File: config.mk
export PLATFORM = ihp-sg13g2
export DESIGN_NAME = ama_riscv_imm_ctrl
export DESIGN_NICKNAME = d
export VERILOG_FILES = /design/src/rtl/ama_riscv_imm_ctrl.sv
export SDC_FILE = /design/constraint.sdc
export NUM_CORES = 1
export LEC_CHECK = 0
export BUFFER_PORTS_ARGS = -buffer_cell sg13g2_buf_2
export CORE_ASPECT_RATIO = 0.8
export CORE_MARGIN = 17
export CORE_UTILIZATION = 25
export CTS_CLUSTER_DIAMETER = 120
export DETAILED_ROUTE_END_ITERATION = 8
export GPL_TIMING_DRIVEN = 0
export PLACE_DENSITY = 0.51
export SKIP_CTS_REPAIR_TIMING = 1
export SYNTH_ARGS = -nofsm -noshare
export SYNTH_HDL_FRONTEND = slang
export SYNTH_SLANG_ARGS = --single-unit
File: constraint.sdc
create_clock -name clk -period 1.5 [get_ports clk]
set_clock_uncertainty 0.2 [all_clocks]
set_input_delay 0.225 -clock clk [delete_from_list [all_inputs] [get_ports clk]]
set_output_delay 0.225 -clock clk [all_outputs]
set_load 0.01 [all_outputs]
File: src/rtl/ama_riscv_imm_ctrl.sv
// ---------------------------------------------------------------------------
// ama_riscv_imm_ctrl
//
// Decode-stage controller for the immediate generator. Fetched instructions
// arrive over a valid/ready handshake, are classified by opcode into
// ig_en / ig_sel / illegal, and are held together with inst[31:7] in a
// 2-entry elastic (skid) buffer. The buffer supports a synchronous flush,
// a post-reset bubble window during which nothing is accepted, and a
// saturating counter of cycles spent with output valid but not consumed.
//
// Ports
//   clk        in   1      clock, all state on rising edge
//   rst        in   1      asynchronous reset, active-high
//   flush      in   1      synchronous flush (branch redirect)
//   in_valid   in   1      fetch presents in_inst
//   in_ready   out  1      controller can accept in_inst this cycle
//   in_inst    in   32     fetched instruction
//   out_valid  out  1      ig_* / illegal outputs are valid
//   out_ready  in   1      downstream consumes current output
//   ig_en      out  1      immediate generator enable
//   ig_sel     out  4      0 none, 1 I, 2 S, 3 B, 4 J, 5 U
//   ig_in      out  25     instruction bits [31:7]
//   illegal    out  1      unsupported opcode or inst[1:0] != 2'b11
//   stall_cnt  out  CNT_W  cycles with out_valid & !out_ready, saturating
// ---------------------------------------------------------------------------
module ama_riscv_imm_ctrl #(
  parameter int RST_BUBBLES = 2,
  parameter int CNT_W       = 16
) (
  input  logic             clk,
  input  logic             rst,
  input  logic             flush,
  input  logic             in_valid,
  output logic             in_ready,
  input  logic [31:0]      in_inst,
  output logic             out_valid,
  input  logic             out_ready,
  output logic             ig_en,
  output logic [3:0]       ig_sel,
  output logic [24:0]      ig_in,
  output logic             illegal,
  output logic [CNT_W-1:0] stall_cnt
);

  localparam int BW = (RST_BUBBLES > 1) ? $clog2(RST_BUBBLES + 1) : 1;

  typedef enum logic [1:0] {
    S_RESET = 2'd0,
    S_EMPTY = 2'd1,
    S_HALF  = 2'd2,
    S_FULL  = 2'd3
  } state_t;

  typedef struct packed {
    logic        en;
    logic [3:0]  sel;
    logic        ill;
    logic [24:0] imm;
  } entry_t;

  // Opcode classification; the immediate payload is carried unchanged.
  function automatic entry_t decode(input logic [31:0] inst);
    entry_t e;
    e.en  = 1'b0;
    e.sel = 4'd0;
    e.ill = 1'b0;
    e.imm = inst[31:7];
    case (inst[6:0])
      7'b0110111, 7'b0010111: begin e.en = 1'b1; e.sel = 4'd5; end
      7'b1101111:             begin e.en = 1'b1; e.sel = 4'd4; end
      7'b1100011:             begin e.en = 1'b1; e.sel = 4'd3; end
      7'b0100011:             begin e.en = 1'b1; e.sel = 4'd2; end
      7'b1100111, 7'b0000011,
      7'b0010011, 7'b1110011: begin e.en = 1'b1; e.sel = 4'd1; end
      7'b0110011, 7'b0001111: ;
      // Every listed opcode ends in 2'b11, so a bad inst[1:0] lands here too.
      default:                e.ill = 1'b1;
    endcase
    return e;
  endfunction

  state_t          r_state;
  state_t          w_next;
  logic [BW-1:0]   r_bub;
  logic            w_bub_done;
  entry_t          r_main;
  entry_t          r_skid;
  entry_t          w_dec;
  logic            w_accept;
  logic            w_deliver;
  logic            w_ld_main_new;
  logic            w_ld_main_skid;
  logic            w_ld_skid;
  logic [CNT_W-1:0] r_stall;

  assign in_ready   = (r_state == S_EMPTY) || (r_state == S_HALF);
  assign out_valid  = (r_state == S_HALF)  || (r_state == S_FULL);
  assign w_accept   = in_valid & in_ready;
  assign w_deliver  = out_valid & out_ready;
  assign w_dec      = decode(in_inst);
  // The counter leaves RESET on the edge where it would reach zero;
  // a zero bubble count leaves on the very first edge.
  assign w_bub_done = (r_bub <= BW'(1));

  // Post-reset bubble counter
  always_ff @(posedge clk or posedge rst) begin
    if (rst) begin
      r_bub <= BW'(RST_BUBBLES);
    end else if ((r_state == S_RESET) && (r_bub != '0)) begin
      r_bub <= r_bub - 1'b1;
    end
  end

  always_ff @(posedge clk or posedge rst) begin
    if (rst) begin
      r_state <= S_RESET;
    end else begin
      r_state <= w_next;
    end
  end

  always_comb begin
    w_next         = r_state;
    w_ld_main_new  = 1'b0;
    w_ld_main_skid = 1'b0;
    w_ld_skid      = 1'b0;
    case (r_state)
      S_RESET: begin
        if (w_bub_done) w_next = S_EMPTY;
      end
      S_EMPTY: begin
        if (flush) begin
          w_next = S_EMPTY;
        end else if (w_accept) begin
          w_ld_main_new = 1'b1;
          w_next        = S_HALF;
        end
      end
      S_HALF: begin
        if (flush) begin
          w_next = S_EMPTY;
        end else if (w_accept && w_deliver) begin
          w_ld_main_new = 1'b1;
        end else if (w_accept) begin
          w_ld_skid = 1'b1;
          w_next    = S_FULL;
        end else if (w_deliver) begin
          w_next = S_EMPTY;
        end
      end
      S_FULL: begin
        if (flush) begin
          w_next = S_EMPTY;
        end else if (w_deliver) begin
          w_ld_main_skid = 1'b1;
          w_next         = S_HALF;
        end
      end
      default: w_next = S_RESET;
    endcase
  end

  // Entry storage: only written on a load, so fields hold while stalled.
  // No reset needed because every output field is qualified by out_valid.
  always_ff @(posedge clk) begin
    if (w_ld_main_new) begin
      r_main <= w_dec;
    end else if (w_ld_main_skid) begin
      r_main <= r_skid;
    end
    if (w_ld_skid) begin
      r_skid <= w_dec;
    end
  end

  // Saturating stall counter
  always_ff @(posedge clk or posedge rst) begin
    if (rst) begin
      r_stall <= '0;
    end else if (out_valid && !out_ready && (r_stall != {CNT_W{1'b1}})) begin
      r_stall <= r_stall + 1'b1;
    end
  end

  // Qualifying by out_valid zeroes the fields on reset and flush at once.
  assign ig_en     = out_valid & r_main.en;
  assign ig_sel    = out_valid ? r_main.sel : 4'd0;
  assign ig_in     = out_valid ? r_main.imm : 25'd0;
  assign illegal   = out_valid & r_main.ill;
  assign stall_cnt = r_stall;

endmodule
== After elaboration in Yosys (flattened, before gate mapping) ==
Cells that the tools add are included.
Storage, ports and cells
  register bits after elaboration: 82
  input port bits: 37
  output and inout bits: 49
Cells by class
  add/subtract/negate cells: 2
  magnitude comparators: 1
  equality and inequality tests: 20
  multiplexer cells: 27
  bitwise logic cells: 4
  reductions and logical operators: 14
Operator list (count)
  $mux W31: 2
  $eq A7 B7 Y1 const B: 4
  $mux W25: 1
  $pmux W5 S5: 1
  $eq A7 B6 Y1 const B: 3
  $mux W2: 9
  $add A16 B1 Y16 const B: 1
  $ne A16 B16 Y1 const B: 1
  $eq A7 B5 Y1 const B: 2
  $mux W1: 11
  $reduce_or A11 Y1: 1
  $ne A3 B3 Y1 const B: 3
  $pmux W2 S4: 1
  $eq A7 B2 Y1 const B: 1
  $eq A7 B4 Y1 const B: 1
  $reduce_and A5 Y1: 1
  $and A1 B1 Y1: 4
  $eq A2 B2 Y1 const B: 2
  $logic_and A1 B1 Y1: 4
  $mux W4: 1
  $ne A4 B4 Y1 const B: 1
  $reduce_bool A2 Y1: 2
  $reduce_or A4 Y1: 1
  $eq A2 B1 Y1 const B: 1
  8 further kinds: 9

== Longest topological paths before layout ==
Gate-level depths: netlist of run 1.
  word-level depth: 8
  mapped depth: 7

== Least setup slack after synthesis of run 1 ==
OpenSTA, ideal clock, no wires.
  path kind: in2reg
  start point: input out_ready
  end point: register r_stall[10] (netlist: stall_cnt[10])
  library setup time: 123 ps
  arrival time: 984 ps
  data required time: 1177 ps
  path slack: 192 ps
  stages: 6
  path through: buf_8 -> nand3b_1 -> nor3_2 -> buf_4 -> nand4_1 -> xnor2_1
Between the ends
  word-level cells in the longest chain between the ends: 3
RTL lines
  from (decl): RTL line 37  | input logic out_ready,
  $logic_not A1 Y1: RTL line 180  | end else if (out_valid && !out_ready && (r_stall != {CNT_W{1'b1}})) begin
  $logic_and A1 B1 Y1 (2 in a row): RTL line 180
  to (signal assigned): RTL line 181  | r_stall <= r_stall + 1'b1;
  to (decl): RTL line 94  | logic [CNT_W-1:0] r_stall;
Every way passes these cells.
A chain may end at the register's enable or synchronous reset.

== Final worst setup path of run 1 ==
  start point: register r_state[1]
  end point: output ig_in[10]
Between the ends
  word-level cells in the longest chain between the ends: 3
RTL lines
  from (decl): RTL line 82  | state_t r_state;
  from (signal assigned): RTL line 118  | r_state <= w_next;
  $eq A2 B2 Y1: RTL line 97  | assign out_valid = (r_state == S_HALF) || (r_state == S_FULL);
  $logic_or A1 B1 Y1 (*): RTL line 97
  $mux W25 (*): RTL line 188  | assign ig_in = out_valid ? r_main.imm : 25'd0;
  to (decl): RTL line 40  | output logic [24:0] ig_in,
Every way passes the cells marked *; elsewhere a longest branch is shown, timed or not.

==> qor.yml, run 1 <==
outcome:
  status: "complete, but fails checks"
  violations: "fanout limit"
logic_synthesis:
  yosysMostFrequentCell: "dfrbpq_1"
  synth_area_sq_um: 6930
  yosys_register_bits: 80
  ys_warn_count: 1
  synthFlopType: "dfrbpq_1"
  ys_seq_area_share_pct: 56.6
  synth_common_cells: "dfrbpq_1 (80), o21ai_1 (40), inv_1 (36), mux2_1 (36), nor2_1 (32)"
  postSynthCellCount: 373
  synth_area_leaders: "dfrbpq_1 (57%), mux2_1 (9.4%), o21ai_1 (5.2%)"
  synth_cell_types: 33
  yosys.area.top_type_share_pct: 56.6
  syn_avg_cell_area_sq_um: 18.6
  synth_top_area_cell: "dfrbpq_1"
sta:
  drv_fanout: 1
  relSlewSlack_pct: 89.5
  rsz0062_at_grt: "true"
  finalSetupTns_ps: 0
  drv_slew: 0
  hold_violations: 0
  fin_crit_sh_pct: 98.8
  finalSetupViolations: 0
  tightestPinTransition_ps: 263
  min_period_ps: 1480
  max_freq_mhz: 675
clock_network:
  clock_path_buffers: 2
  tritoncts: "built"
  htree_levels: 4
  clk_transition_reported_paths_ps: 30
  cts_buffers: 17
  cts.sinks: 80
  cts.root.buffer_cell: "buf_8"
  clkLatencyLatePin_ps: 300
critical_path:
  slowest_stage: "dfrbpq_2"
  worst-path-buf-inv: 7
  critical_path_required_ps: 1070
  critPathLaunchType: "flop"
  endpoint: "ig_in[10]"
  r2r_slack_ps: 70
  critPathTopFamily: "buffers and inverters"
  r2r-end: "r_main[19]"
  worstReg2RegStart: "r_state[1]"
  end_kind: "output pin"
  cp_data_arrival_time_ps: 1060
  crit_path_start: "r_state[1]"
  worstPathMaxFanout: 8
  slowest_delay_ps: 210
  worstSetupPathDepth: 8
  cp_common_cell: "buf_16"
  cp_cell_sequence: "buf_16 -> inv_8 -> buf_8 -> buf_16 -> buf_16 -> buf_16 -> nor2_2 -> buf_2"
  critPathKind: "flop to output pin"
  ff2ff_path_depth: 9
power:
  powerDensity_nw_per_um2: 706
  power.leakage_uw: 1.11
  irDropWorstVdd_mv: 10.7
die:
  pin_count: 86
  dieArea_sq_um: 40200
  well_tap_count: 0
  die_w_um: 220
  start_util_pct: 26.0
  die_h_um: 183
  row_count: 38
  core_area_sq_um: 26700
route:
  drc: 0
  postRouteAntennaNets: 0
  wire_per_inst_um: 26.4
  vias: 3179
  firstDrtPassIters: 4
  wl_um: 15800
  drtIter0Drc: 133
  via_per_inst: 5.30
place:
  placed_area_sq_um: 8260
  gp_congestion: 0.476
  hpwl_um: 12100
  port_buffers: 82
global_route:
  grt_pass1_wl_um: 23200
  grt_max_degree: 17
  grt_pass1_vias: 3381
  grt_overflow: 0
  antenna_found_initial: 0
  track_usage_pct: 5.22
final_layout:
  drive_gt1_share_pct: 27.0
  n_antenna_cell: 0
  syn2layout_area_growth_pct: 45.5
  nNetsFinal: 639
  fin_area_sq_um: 10100
worst_hold_path:
  worstHoldPathType: "input port to flop"
job:
  maxCapViolCount: 0
registers in the layout, indices dropped and copies added (netlist names):
register and cells:
r_skid 30, r_main 30, r_bub 2, r_state 2, stall_cnt 16
stage by stage:
step                std cells  util, %  total power [uW]  hold slack [ps]  setup WS [ps]
floorplan                 432        -              4250             68.6            192
global placement          514     30.3              4590             84.9          -42.8
detailed placement        537     31.0              4640             94.2           -541
CTS                       554     33.8              6960            -95.4           -845
global route              600     37.8              7400             8.66          -52.1
finish                    600     37.8              7110             18.7           18.5
area by class of cell:
| cell class | count | area, sq um |
|---|---|---|
| repair buffers | 152 | 1800 |
| tie cells | 61 | 443 |
| flip-flops and latches | 80 | 3920 |
| plain buffers | 20 | 321 |
| fillers | 1685 | 16600 |
| multi-input cells | 234 | 2640 |
| clock buffers | 17 | 749 |
| inverters | 36 | 209 |
power breakdown:
group | internal, uW | total, uW | switching (uW)
Sequential | 3570 | 3730 | 165
Clock | 1590 | 2280 | 684
Combinational | 577 | 1100 | 524
worst min path at each step:
stage,startpoint,to,slack (ps),cells past startpoint
final,in_inst[1],r_skid[28],20,4
after global routing,in_inst[1],r_skid[28],9,4
after CTS,in_inst[25],r_skid[18],-100,2
after detailed placement,r_main[17],r_main[17],90,2
after global placement,r_skid[26],r_skid[26],80,2
after floorplan,r_skid[26],r_skid[26],70,2
layout by cell type, fill, tap and decap left out, drive strengths merged, types with 2 or more instances in the layout:
cell,Yosys,routed
tiehi,1,60
xnor2,8,8
or3,4,4
nand3b,3,3
buf,21,160
nand2,10,10
a21oi,12,12
dfrbpq,80,80
o21ai,40,40
nor2b,6,6
nor2,32,32
a22oi,28,28
inv,36,36
nor4,4,4
dlygate4sd3,0,29
nand3,10,10
a221oi,2,2
mux2,37,37
nand4,6,6
or2,2,2
and2,11,11
nand2b,8,8
nor3,8,8
worst register-to-register path, stage delays in order, from the launching register on:
cell      delay, ps
dfrbpq_2        210
buf_16           90
and2_1          100
and2_2          130
buf_4           120
buf_8            90
buf_2            90
buf_4           120
a22oi_1          90
o21ai_1          60
layer usage:
layer	GRT usage (%)	part of all wire [%]	vias up	routed length (um)
Metal3	9.38	47	14	7420
Metal5	0	0	-	0
Metal1	-	-	1750	-
Metal4	0	0.53	0	84
Metal2	11.7	53	1415	8310
cell families after synthesis:
group	after synthesis	share of synthesized area, %
simple gates	105	13.6
compound gates	83	12.0
flops	80	56.6
buf+inv	57	6.03
mux	37	9.72
xor+xnor	9	1.89
other cells	2	0.210
Power figures use the tool's default switching activity.
==> run 2, diff against run 1 <==
==> constraint.sdc (replaced) <==
create_clock -name clk -period 1.65 [get_ports clk]
set_clock_uncertainty 0.2 [all_clocks]
set_input_delay 0.0825 -clock clk [delete_from_list [all_inputs] [get_ports clk]]
set_output_delay 0.0825 -clock clk [all_outputs]
set_load 0.01 [all_outputs]
==> run 2 against run 1 <==
The flow still finishes with violations (fanout limit). Hold slack worse by 11 ps. Flip-flop and latch count stayed put. Clock power is 9.2% lower. Register-to-register slack better by 20 ps. Global-route usage stayed put. Power is 11% lower. Design area is 2.6% lower. Count of clock-buffer cells in the layout stayed put. Critical path type is now flop to flop. Critical endpoint is now r_main[23]. Highest routed layer unchanged.
==> qor.yml, run 2 (synthesized netlist as in run 1, its figures left out) <==
sta:
  rsz0062_at_grt: "false"  # was true
  finalSetupViolations: 0  # unchanged
  max_freq_mhz: 643
  whs_ps: 7.96  # was 18.7 ps
  relSlewSlack_pct: 90.0  # was 89.5%
  drv_slew: 0  # unchanged
  fin_crit_sh_pct: 94.3
  hold_violations: 0  # unchanged
  tightestPinTransition_ps: 251  # was 263 ps
  min_period_ps: 1560
  drv_fanout: 1  # unchanged
critical_path:
  critPathTopFamily: "buffers and inverters"  # unchanged
  critPathLaunchType: "flop"  # unchanged
  cp_data_arrival_time_ps: 1520  # was 1060 ps
  critPathKind: "flop to flop"  # was flop to output pin
  cp_common_cell: "buf_4"  # was buf_16
  slowest_stage: "dfrbpq_1"  # was dfrbpq_2
  critical_path_required_ps: 1610  # was 1070 ps
  cp_cell_sequence: "buf_8 -> buf_4 -> and2_1 -> and2_2 -> buf_4 -> buf_8 -> buf_1 -> buf_4 -> a22oi_1 -> o21ai_1"  # was buf_16 -> inv_8 -> buf_8 -> buf_16 -> buf_16 -> buf_16 -> nor2_2 -> buf_2
  worstPathMaxFanout: 8  # unchanged
  worst-path-buf-inv: 6  # was 7
  end_kind: "flop"  # was output pin
  slowest_delay_ps: 200  # was 210 ps
die:
  start_util_pct: 26.0  # unchanged
  die_h_um: 183  # unchanged
  pin_count: 86  # unchanged
  core_area_sq_um: 26700  # unchanged
  die_w_um: 220  # unchanged
  well_tap_count: 0  # unchanged
  dieArea_sq_um: 40200  # unchanged
  row_count: 38  # unchanged
final_layout:
  final_common_cell: "buf_2"  # unchanged
  drive_gt1_share_pct: 22.7  # was 27.0%
  nNetsFinal: 637  # was 639
  fin_cells: 598  # was 600
  fin_area_sq_um: 9820  # was 10100 sq um
  n_antenna_cell: 0  # unchanged
  syn2layout_area_growth_pct: 41.8  # was 45.5%
  fillers: 1702  # was 1685
  layout_common_cells: "buf_2 (94), dfrbpq_1 (80), tiehi (60), o21ai_1 (40)"  # was buf_2 (98), dfrbpq_1 (79), tiehi (60), o21ai_1 (40), mux2_1 (36)
global_route:
  grt_max_degree: 17  # unchanged
  antenna_found_initial: 0  # unchanged
  grt_pass1_wl_um: 23200  # unchanged
  track_usage_pct: 5.22  # unchanged
  grt_pass1_vias: 3381  # unchanged
  grt_overflow: 0  # unchanged
place:
  dp_cells: 537  # unchanged
  gp_congestion: 0.476  # unchanged
  port_buffers: 82  # unchanged
  placed_area_sq_um: 8260  # unchanged
  hpwl_um: 12100  # unchanged
clock_network:
  tritoncts: "built"  # unchanged
  clkLatencyLatePin_ps: 290  # was 300 ps
  clock_path_buffers: 2  # unchanged
  cts.sinks: 80  # unchanged
  cts_buffers: 17  # unchanged
  cts.root.buffer_cell: "buf_8"  # unchanged
  htree_levels: 4  # unchanged
  clk_transition_reported_paths_ps: 30  # about the same
route:
  drc: 0  # unchanged
  via_per_inst: 5.32  # was 5.30
  wl_metal4_um: 165  # was 84 um
  wire_per_inst_um: 25.9  # was 26.4 um
  drt-metal2-wl_um: 8000  # was 8310 um
  wl_um: 15500  # was 15800 um
  drtIter0Drc: 128  # was 133
  firstDrtPassIters: 4  # unchanged
  postRouteAntennaNets: 0  # unchanged
  dr_wl_metal3_um: 7350  # was 7420 um
  vias: 3182  # was 3179
power:
  powerDensity_nw_per_um2: 648  # was 706 nW/um^2
  irDropWorstVdd_mv: 10.0  # was 10.7 mV
  power_uw: 6360  # was 7110 uW
  power.leakage_uw: 1.12  # was 1.11 uW
job:
  maxCapViolCount: 0  # unchanged
worst_hold_path:
  worstHoldPathType: "input port to flop"  # unchanged
outcome:
  violations: "fanout limit"  # unchanged
  status: "complete, but fails checks"  # unchanged
-- run 2: changes by cell type in the layout (fill, tap and decap cells not counted), sizes merged --
cell / before / now
buf: 160 / 151
dlygate4sd3: 29 / 36
-- run 2: area by class of cell --
cell class	instances	area [sq um]	share of cell area, %
Sequential cell	80	3920	39.9
Multi-Input combinational cell	234	2580	26.2
Timing Repair Buffer	149	1670	17.1
Clock buffer	17	749	7.63
Tie cell	61	443	4.51
Buffer	21	259	2.64
Inverter	36	198	2.01
-- run 2: final timing paths --
path	slack, ps	from	cells past startpoint	to
max	90	r_state[1]	10	r_main[23]
min	8	in_inst[4]	4	r_skid[30]
max reg2reg	90	r_state[1]	10	r_main[23]
min reg2reg	100	r_main[24]	2	r_main[24]
max in group asynchronous	640	rst	5	stall_cnt[6]
min in group asynchronous	40	rst	3	r_bub[1]
-- run 2: per-stage QoR --
stage	setup TNS, ps	setup WS (ps)	utilization (%)
2_1_floorplan	0	350	-
3_3_place_gp	0	141	30.3
3_5_place_dp	-7590	-331	31.0
4_1_cts	-13500	-552	33.8
5_1_grt	0	10.6	36.8
6_report	0	93.7	36.8
-- run 2: routing by layer --
| layer | global-route usage [%] | part of all wire, % |
|---|---|---|
| Metal2 | 11.7 | 52 |
| Metal3 | 9.38 | 47 |
| Metal4 | 0 | 1.1 |
| Metal5 | 0 | 0 |
-- run 2: power breakdown --
group | internal [uW] | total, uW | switching (uW)
Sequential | 3240 | 3390 | 148
Clock | 1450 | 2070 | 619
Combinational | 458 | 900 | 441
Total | 5150 | 6360 | 1210
-- run 2: worst reg2reg max path: cells and delay by family (launching register included) --
family	cells	stage delay, ps
compound gates	2	150
flops	1	200
buf+inv	6	640
simple gates	2	240
==> run 3, diff against run 2 <==
- ABC_AREA: not set -> 1
- BUFFER_PORTS_ARGS: -buffer_cell sg13g2_buf_2 -> -buffer_cell sg13g2_buf_4
==> run 3 against run 2 <==
The flow finishes with violations (hold timing, fanout limit, setup timing). Setup slack worse by 410 ps. First-iteration DRC count is 23% higher. Sequential share of layout area is 3.2 points lower. Fmax is 21% lower. Routed wire length is 5.7% higher. Die area is 1.6% higher. Power is 26% higher. Utilization is 1.9 points higher. Combinational power is 110% higher. Critical path depth is 3 higher. Critical path type unchanged.
==> qor.yml, run 3 <==
die:
  dieArea_sq_um: 40900  # was 40200 sq um
  core_area_sq_um: 27600  # was 26700 sq um
  start_util_pct: 25.6  # was 26.0%
  die_w_um: 222  # was 220 um
  well_tap_count: 0  # unchanged
  row_count: 39  # was 38
  pin_count: 86  # unchanged
  die_h_um: 184  # was 183 um
route:
  via_per_inst: 4.97  # was 5.32
  postRouteAntennaNets: 0  # unchanged
  firstDrtPassIters: 4  # unchanged
  drc: 0  # unchanged
  wl_um: 16400  # was 15500 um
  vias: 3442  # was 3182
  drtIter0Drc: 157  # was 128
  wire_per_inst_um: 23.7  # was 25.9 um
place:
  dp_cells: 600  # was 537
  hpwl_um: 12400  # was 12100 um
  gp_congestion: 0.534  # was 0.476
  port_buffers: 84  # was 82
power:
  power.leakage_uw: 1.14  # was 1.12 uW
  irDropWorstVdd_mv: 9.67  # was 10.0 mV
  power_uw: 8010  # was 6360 uW
  powerDensity_nw_per_um2: 749  # was 648 nW/um^2
global_route:
  antenna_found_initial: 0  # unchanged
  track_usage_pct: 5.26  # was 5.22%
  grt_pass1_wl_um: 24000  # was 23200 um
  grt_overflow: 0  # unchanged
  grt_max_degree: 17  # unchanged
  grt_pass1_vias: 3472  # was 3381
critical_path:
  cp_cell_sequence: "inv_1 -> nor3_2 -> nand4_1 -> buf_2 -> nor3_2 -> nand3_1 -> nor3_2 -> nand3_1 -> nand2_2 -> buf_8 -> buf_16 -> nand2_2 -> nand2_1"  # was buf_8 -> buf_4 -> and2_1 -> and2_2 -> buf_4 -> buf_8 -> buf_1 -> buf_4 -> a22oi_1 -> o21ai_1
  critical_path_required_ps: 1620  # was 1610 ps
  cp_data_arrival_time_ps: 1930  # was 1520 ps
  r2r_slack_ps: -320  # was 90 ps
  worstPathMaxFanout: 8  # unchanged
  cp_common_cell: "nor3_2"  # was buf_4
  slowest_delay_ps: 210  # was 200 ps
  critPathLaunchType: "flop"  # unchanged
  worst-path-buf-inv: 4  # was 6
  slowest_stage: "dfrbpq_2"  # was dfrbpq_1
  critPathKind: "flop to flop"  # unchanged
  critPathTopFamily: "simple AND/OR/NAND/NOR gates"  # was buffers and inverters
  end_kind: "flop"  # unchanged
sta:
  finalSetupTns_ps: -4040  # was 0 ps
  finalSetupViolations: 16  # was 0
  rsz0062_at_grt: "true"  # was false
  fin_ws_ps: -316  # was 93.7 ps
  hold_violations: 3  # was 0
  min_period_ps: 1970  # was 1560 ps
  fin_crit_sh_pct: 119  # was 94.3%
  max_freq_mhz: 509  # was 643 MHz
  drv_slew: 0  # unchanged
  drv_fanout: 1  # unchanged
  whs_ps: -11.5  # was 7.96 ps
  relSlewSlack_pct: 90.1  # was 90.0%
  tightestPinTransition_ps: 249  # was 251 ps
final_layout:
  layout_common_cells: "buf_4 (90), inv_1 (84), dfrbpq_1 (76), buf_1 (60), tiehi (60)"  # was buf_2 (94), dfrbpq_1 (80), tiehi (60), o21ai_1 (40)
  n_antenna_cell: 0  # unchanged
  final_common_cell: "buf_4"  # was buf_2
  syn2layout_area_growth_pct: 51.4  # was 41.8%
  nNetsFinal: 716  # was 637
  multiInputGateArea_sq_um: 2550  # was 2580 sq um
  drive_gt1_share_pct: 22.8  # was 22.7%
  regArea_sq_um: 3930  # was 3920 sq um
  fin_cells: 692  # was 598
  fillers: 1729  # was 1702
  final_util_pct: 38.8  # was 36.8%
logic_synthesis:
  synthFlopType: "dfrbpq_1"  # unchanged
  syn_avg_cell_area_sq_um: 16.2  # was 18.6 sq um
  ys_seq_area_share_pct: 55.5  # was 56.6%
  yosys.area.top_type_share_pct: 55.5  # was 56.6%
  yosysMostFrequentCell: "inv_1"  # was dfrbpq_1
  postSynthCellCount: 436  # was 373
  synth_top_area_cell: "dfrbpq_1"  # unchanged
  synth_cell_types: 25  # was 33
  yosys_register_bits: 80  # unchanged
  synth_area_sq_um: 7060  # was 6930 sq um
  synth_area_leaders: "dfrbpq_1 (55%), mux2_1 (6.7%), inv_1 (6.6%)"  # was dfrbpq_1 (57%), mux2_1 (9.4%), o21ai_1 (5.2%)
  synth_common_cells: "inv_1 (86), dfrbpq_1 (80), nand2_1 (64), o21ai_1 (37), a22oi_1 (30)"  # was dfrbpq_1 (80), o21ai_1 (40), inv_1 (36), mux2_1 (36), nor2_1 (32)
  ys_warn_count: 1  # unchanged
clock_network:
  clkLatencyLatePin_ps: 290  # about the same
  tritoncts: "built"  # unchanged
  cts.root.buffer_cell: "buf_8"  # unchanged
  clock_path_buffers: 2  # unchanged
  htree_levels: 4  # unchanged
  clk_transition_reported_paths_ps: 30  # about the same
  cts_buffers: 17  # unchanged
  cts.sinks: 80  # unchanged
job:
  maxCapViolCount: 0  # unchanged
outcome:
  status: "complete, but fails checks"  # unchanged
  violations: "hold timing, fanout limit, setup timing"  # was fanout limit
worst_hold_path:
  worstHoldPathType: "input port to flop"  # unchanged
-- run 3: cell count changes after synthesis, moves of 3 or more --
cell / previous run / this run
o21ai_1: 40 / 37
inv_1: 36 / 86
mux2_1: 36 / 26
buf_1: 10 / 18
or3_1: 4 / 0
and2_1: 11 / 0
buf_2: 7 / 1
nand2_2: 0 / 12
nor3_1: 7 / 1
nand2_1: 10 / 64
nand3_1: 10 / 19
nor2_1: 32 / 23
nand2b_1: 8 / 0
-- run 3: through the flow --
step	setup WS, ps	instance area [sq um]
6_report	-316	10700
2_1_floorplan	-160	7510
4_1_cts	-805	9740
5_1_grt	-461	10700
3_5_place_dp	-768	8880
3_3_place_gp	-528	8730
-- run 3: worst min-delay path: cells and delay by family --
kind                   cells  cell delay [ps]
AO/OA/AOI/OAI              1               60
buffers and inverters      3              190
AND/OR/NAND/NOR            2              110
-- run 3: kinds of logic (layout without fill, tap and decap cells) --
| logic type | count (synthesis) | count (layout) | share of synthesized area [%] |
|---|---|---|---|
| compound gates | 79 | 79 | 11.0 |
| xor+xnor | 9 | 9 | 1.85 |
| buf+inv | 106 | 303 | 8.94 |
| flops | 80 | 80 | 55.5 |
| mux | 26 | 26 | 6.68 |
| other cells | 2 | 61 | 0.206 |
| simple gates | 134 | 134 | 15.8 |
-- run 3: cell type report --
cell class | instances | share of cell area (%)
timing repair buffer | 166 | 21.3
inverter | 86 | 4.41
multi-input combinational | 248 | 23.9
tie | 61 | 4.14
buffer | 19 | 1.58
clock buffer | 32 | 8.03
sequential | 80 | 36.7
-- run 3: path summary, 6_finish.rpt --
path | start | cells after the start | to
worst max-delay path | stall_cnt[2] | 13 | stall_cnt[8]
worst min-delay path | in_inst[4] | 6 | r_main[27]
worst max register to register | stall_cnt[2] | 13 | stall_cnt[8]
worst min register to register | r_bub[1] | 2 | r_bub[1]
max in group asynchronous | rst | 5 | r_state[1]
min in group asynchronous | rst | 4 | stall_cnt[9]
-- run 3: per-layer routing --
layer | share of wire [%] | track usage [%] | vias up | wire, um
Metal1 | - | - | 1904 | -
Metal2 | 52 | 11.6 | 1506 | 8590
Metal3 | 47 | 9.58 | 32 | 7680
Metal4 | 0.76 | 0 | 0 | 124
Metal5 | 0 | 0 | - | 0
-- run 3: report_power, final --
group          internal (uW)  switching [uW]
sequential              3640             254
clock                   1550             681
combinational            974             907
total                   6170            1840
